File: src/rtl/pe_addr_pkg.sv
// Shared widths, default depths and FSM states for the PE L1 address generator.
// Imported by pe_wrap_cnt and pe_l1_addr_gen.
package pe_addr_pkg;

  localparam int O_DEPTH_DEF  = 5;
  localparam int IW_DEPTH_DEF = 32;

  // Address width for a buffer of d entries; never below one bit.
  function automatic int addr_w(input int d);
    return (d > 1) ? $clog2(d) : 1;
  endfunction

  localparam int O_addr_type_L1 = addr_w(O_DEPTH_DEF);
  localparam int I_addr_type_L1 = addr_w(IW_DEPTH_DEF);
  localparam int W_addr_type_L1 = addr_w(IW_DEPTH_DEF);

  typedef enum logic [1:0] {
    IDLE = 2'd0,
    RUN  = 2'd1,
    FIN  = 2'd2
  } state_t;

endpackage

File: src/rtl/pe_wrap_cnt.sv
// Wrapping up-counter 0..MAX with sync clear and enable.
// Ports: clk, rst, clr, en -> cnt, tc (cnt==MAX), wrap (en & tc).
module pe_wrap_cnt
  import pe_addr_pkg::*;
#(
  parameter int MAX = IW_DEPTH_DEF - 1,
  parameter int W   = I_addr_type_L1
) (
  input  logic         clk,
  input  logic         rst,
  input  logic         clr,
  input  logic         en,
  output logic [W-1:0] cnt,
  output logic         tc,
  output logic         wrap
);

  assign tc   = (cnt == W'(MAX));
  assign wrap = en & tc;

  always_ff @(posedge clk or posedge rst) begin
    if (rst) begin
      cnt <= '0;
    end else if (clr) begin
      cnt <= '0;
    end else if (en) begin
      cnt <= tc ? '0 : cnt + 1'b1;
    end
  end

endmodule

File: src/rtl/pe_l1_addr_gen.sv
// L1 address generator: walks o (outer) x c (inner) as vld/rdy beats.
// Ports: start -> busy/done; beat = vld, i_addr, w_addr, o_addr, acc_clr, o_wr; rdy.
module pe_l1_addr_gen
  import pe_addr_pkg::*;
#(
  parameter int O_DEPTH  = O_DEPTH_DEF,
  parameter int IW_DEPTH = IW_DEPTH_DEF,
  localparam int OW = addr_w(O_DEPTH),
  localparam int IW = addr_w(IW_DEPTH)
) (
  input  logic          clk,
  input  logic          rst,
  input  logic          start,
  output logic          busy,
  output logic          done,
  output logic          vld,
  input  logic          rdy,
  output logic [IW-1:0] i_addr,
  output logic [IW-1:0] w_addr,
  output logic [OW-1:0] o_addr,
  output logic          acc_clr,
  output logic          o_wr
);

  state_t state_q, state_d;

  logic          go;
  logic          xfer;
  logic [IW-1:0] c;
  logic [OW-1:0] o;
  logic          c_tc, c_wrap;
  logic          o_tc, o_wrap;
  logic [IW-1:0] c_nxt;

  assign go   = (state_q == IDLE) & start;
  assign xfer = (state_q == RUN) & vld & rdy;

  pe_wrap_cnt #(.MAX(IW_DEPTH - 1), .W(IW)) u_c (
    .clk  (clk),
    .rst  (rst),
    .clr  (go),
    .en   (xfer),
    .cnt  (c),
    .tc   (c_tc),
    .wrap (c_wrap)
  );

  // o_wrap marks the very last beat of the pass.
  pe_wrap_cnt #(.MAX(O_DEPTH - 1), .W(OW)) u_o (
    .clk  (clk),
    .rst  (rst),
    .clr  (go),
    .en   (c_wrap),
    .cnt  (o),
    .tc   (o_tc),
    .wrap (o_wrap)
  );

  assign c_nxt  = c_tc ? '0 : c + 1'b1;
  assign i_addr = c;
  assign w_addr = c;
  assign o_addr = o;

  always_ff @(posedge clk or posedge rst) begin
    if (rst) begin
      state_q <= IDLE;
    end else begin
      state_q <= state_d;
    end
  end

  always_comb begin
    state_d = state_q;
    unique case (state_q)
      IDLE:    if (go) state_d = RUN;
      RUN:     if (o_wrap) state_d = FIN;
      FIN:     state_d = IDLE;
      default: state_d = IDLE;
    endcase
  end

  // Flags are registered alongside the counters so they track the
  // beat that the counters will present next cycle.
  always_ff @(posedge clk or posedge rst) begin
    if (rst) begin
      vld     <= 1'b0;
      busy    <= 1'b0;
      done    <= 1'b0;
      acc_clr <= 1'b0;
      o_wr    <= 1'b0;
    end else begin
      vld  <= (state_d == RUN);
      busy <= (state_d == RUN);
      done <= (state_d == FIN);
      if (go) begin
        acc_clr <= 1'b1;
        o_wr    <= (IW_DEPTH == 1);
      end else if (xfer) begin
        acc_clr <= (state_d == RUN) & (c_nxt == '0);
        o_wr    <= (state_d == RUN)
                 & (c_nxt == IW'(IW_DEPTH - 1));
      end else if (state_d != RUN) begin
        acc_clr <= 1'b0;
        o_wr    <= 1'b0;
      end
    end
  end

endmodule

File: config.mk
export PLATFORM = ihp-sg13g2
export DESIGN_NAME = pe_l1_addr_gen
export DESIGN_NICKNAME = d
export VERILOG_FILES = /design/src/rtl/pe_addr_pkg.sv /design/src/rtl/pe_wrap_cnt.sv /design/src/rtl/pe_l1_addr_gen.sv
export SDC_FILE = /design/constraint.sdc
export NUM_CORES = 1
export LEC_CHECK = 0
export BUFFER_PORTS_ARGS = -buffer_cell sg13g2_buf_2
export CAP_MARGIN = 20
export CORE_AREA = 20 20 83 86
export DETAILED_ROUTE_END_ITERATION = 6
export DIE_AREA = 0 0 103 106
export PLACE_DENSITY = 0.64
export SLEW_MARGIN = 15
export SYNTH_ARGS = -nofsm -noshare
export SYNTH_HDL_FRONTEND = slang
export SYNTH_SLANG_ARGS = --single-unit
export TNS_END_PERCENT = 50
File: constraint.sdc
create_clock -name clk -period 2.45 [get_ports clk]
set_input_delay 0.6125 -clock clk [delete_from_list [all_inputs] [get_ports clk]]
set_output_delay 0.6125 -clock clk [all_outputs]
set_load 0.01 [all_outputs]
==> out/metrics.cfg <==
[outcome]
status=complete, no violations

[timing]
worst_pin_slew_ns=0.288
drv_fanout=0
final_max_slew_viol_count=0
timing.final.ws_setup_ns=1.12
min_period_over_period=0.544
hold_viol=0
fin_skew_ns=0.00424
finalCriticalPeriod_ns=1.33
relSlewSlack=0.885
setup_viol=0
fin_tns_setup_ns=0
fmax_mhz=750
whs_ns=0.302
rsz0062_at_grt=false

[yosys]
synth_top_area_frac=0.498
netlist_top_cells_count=dfrbpq_1, inv_1, buf_1, o21ai_1, nor2_1
synth_cell_types=25
synth.largest_area_cell=dfrbpq_1
synth-seq-area-share=0.498
synthCells=72
yosysWarnings=1
ys_ff_latch=12
synth_most_common_cell=dfrbpq_1
ys.flop_type=dfrbpq_1
synthTopCellsByArea=dfrbpq_1, mux2_1, o21ai_1
syn-cell-area_um2=1180
syn_avg_cell_area_um2=16.4
syn_nets=76

[setup_path]
path_max_fanout=8
path_buf_inv=1
arrival_ns=1.37
crit_chain=buf_2 -> and2_1 -> nand3_1 -> nor2b_1 -> nor4_2
r2r_start=vld
reg2regPathDepth=5
worstSetupPathType=in -> reg
worstSetupEndpointType=flip-flop
timing.rr.end=u_o.cnt[2]
slowest_delay_ns=0.27
cp.required_ns=2.48
start_kind=input pin
path_delay_family=simple AND/OR/NAND/NOR gates
cp_num_cells=5
ff2ff_setup_slack_ns=1.25
crit_path_top_delay_cell=nand3_1

[placement]
io_buffers=21
placed_area_um2=1330
pre_cts_ws_ns=0.950
hpwl_mm=1.71
dp_cells=88
place_congestion=0.517

[grt]
antenna_found_initial=0
grt_first_pass_wirelength_mm=3.28
grt.total_usage=0.0274
first_global_vias=532
grt_overflow=0
grt_max_degree=9

[routing]
antenna_left=0
wl_metal2_mm=1.13
post_drt_via_cell_ratio=5.87
drt-initial-drc-count=21
firstDrtPassIters=2
drc=0
routed-wl-metal3_um=989
wire_per_inst_um=23.6
vias=534
drt_wl_total_mm=2.14
wl_metal4_um=24

[layout]
num_antenna_cells=0
n_fill_cell=261
final_cells=91
area_growth_pct=14.7
final_nets=97
fin_area_um2=1360
layout-drive-gt1-share=0.308
final_util=0.359

[clock_tree]
clock_path_buffers=2
clockRootBuffer=buf_2
clk_latency_ns=0.16
clk_pin_slew_ns=0.06
ctsHtreeMaxLevel=1
cts_setup_buffers=0
ctsResizeCount=0
cts_buffers=3
cts_tree=built
cts.sinks=12
hold_buffers=0

[floorplan]
io-pin-count=22
core_um2=3770
initial_core_util=0.313
dieArea_um2=10900
fp.dieW_um=103
row_count=16
die_height_um=106
taps=0

[pwr]
power_mw=0.634
p_leak_nw=153
p_per_area_nw_per_um2=468
ir_drop_uv=2030

[min_path]
hold_depth=2
holdPathEnd=o_wr
min_path_type=reg -> reg
min_from=o_wr

[flow_run]
maxCapViolCount=0

cell usage in the layout (no fill, tap or decap), drive strengths merged:
| master | n |
|---|---|
| buf | 26 |
| nor3 | 3 |
| a22oi | 1 |
| mux2 | 3 |
| dfrbpq | 12 |
| a21oi | 4 |
| nor4 | 1 |
| or2 | 1 |
| nand2 | 2 |
| o21ai | 6 |
| and2 | 3 |
| xor2 | 1 |
| nor2b | 2 |
| nor2 | 5 |
| nand3 | 3 |
| inv | 7 |
| or3 | 1 |
| xnor2 | 1 |
| and4 | 1 |
| nand2b | 3 |
| nand3b | 2 |
| nand4 | 3 |
per-layer routing:
| layer | part of all wire | up-vias | global-route usage |
|---|---|---|---|
| Metal1 | - | 288 | - |
| Metal4 | 0.011 | 0 | 0 |
| Metal5 | 0 | - | 0 |
| Metal2 | 0.53 | 244 | 0.0722 |
| Metal3 | 0.46 | 2 | 0.0418 |
state kept, by name, indices dropped and copies added (netlist names):
signal   flops
done         1
acc_clr      1
u_c.cnt      5
vld          1
o_wr         1
u_o.cnt      3
cell type report:
cell class,instances,area (um2),area share
inverters,7,38.1,0.0281
clock buffers,3,27.2,0.0201
multi-input cells,46,497,0.367
repair buffers,23,205,0.151
flip-flops and latches,12,588,0.434
tightest hold or removal path: stages (launching register included):
cell      delay, ns
dfrbpq_1       0.19
nand2b_1       0.04
a21oi_1        0.05
cell families (layout without fill, tap and decap cells):
family	Yosys count	count (layout)	synth area share
AO/OA/AOI/OAI	11	11	0.0860
multiplexers	3	3	0.0461
AND/OR/NAND/NOR	30	30	0.264
XOR/XNOR	2	2	0.0246
flip-flops	12	12	0.498
buffers and inverters	14	33	0.0814
how the worst max path moves through the flow:
stage               slack [ns]  from         end
floorplan                 1.22   rdy  u_c.cnt[4]
global placement          0.97   rdy  u_o.cnt[2]
detailed placement        0.95   rdy  u_o.cnt[2]
CTS                       1.13   rdy  u_o.cnt[2]
global route              1.07   rdy  u_o.cnt[2]
finish                    1.12   rdy  u_o.cnt[2]
where the power goes:
part           internal [mW]  switching, mW
clock                 0.0245         0.0369
combinational         0.0944         0.0865
sequential             0.341         0.0508
total                  0.460          0.174
No activity file was read; power rests on OpenSTA's default activity.
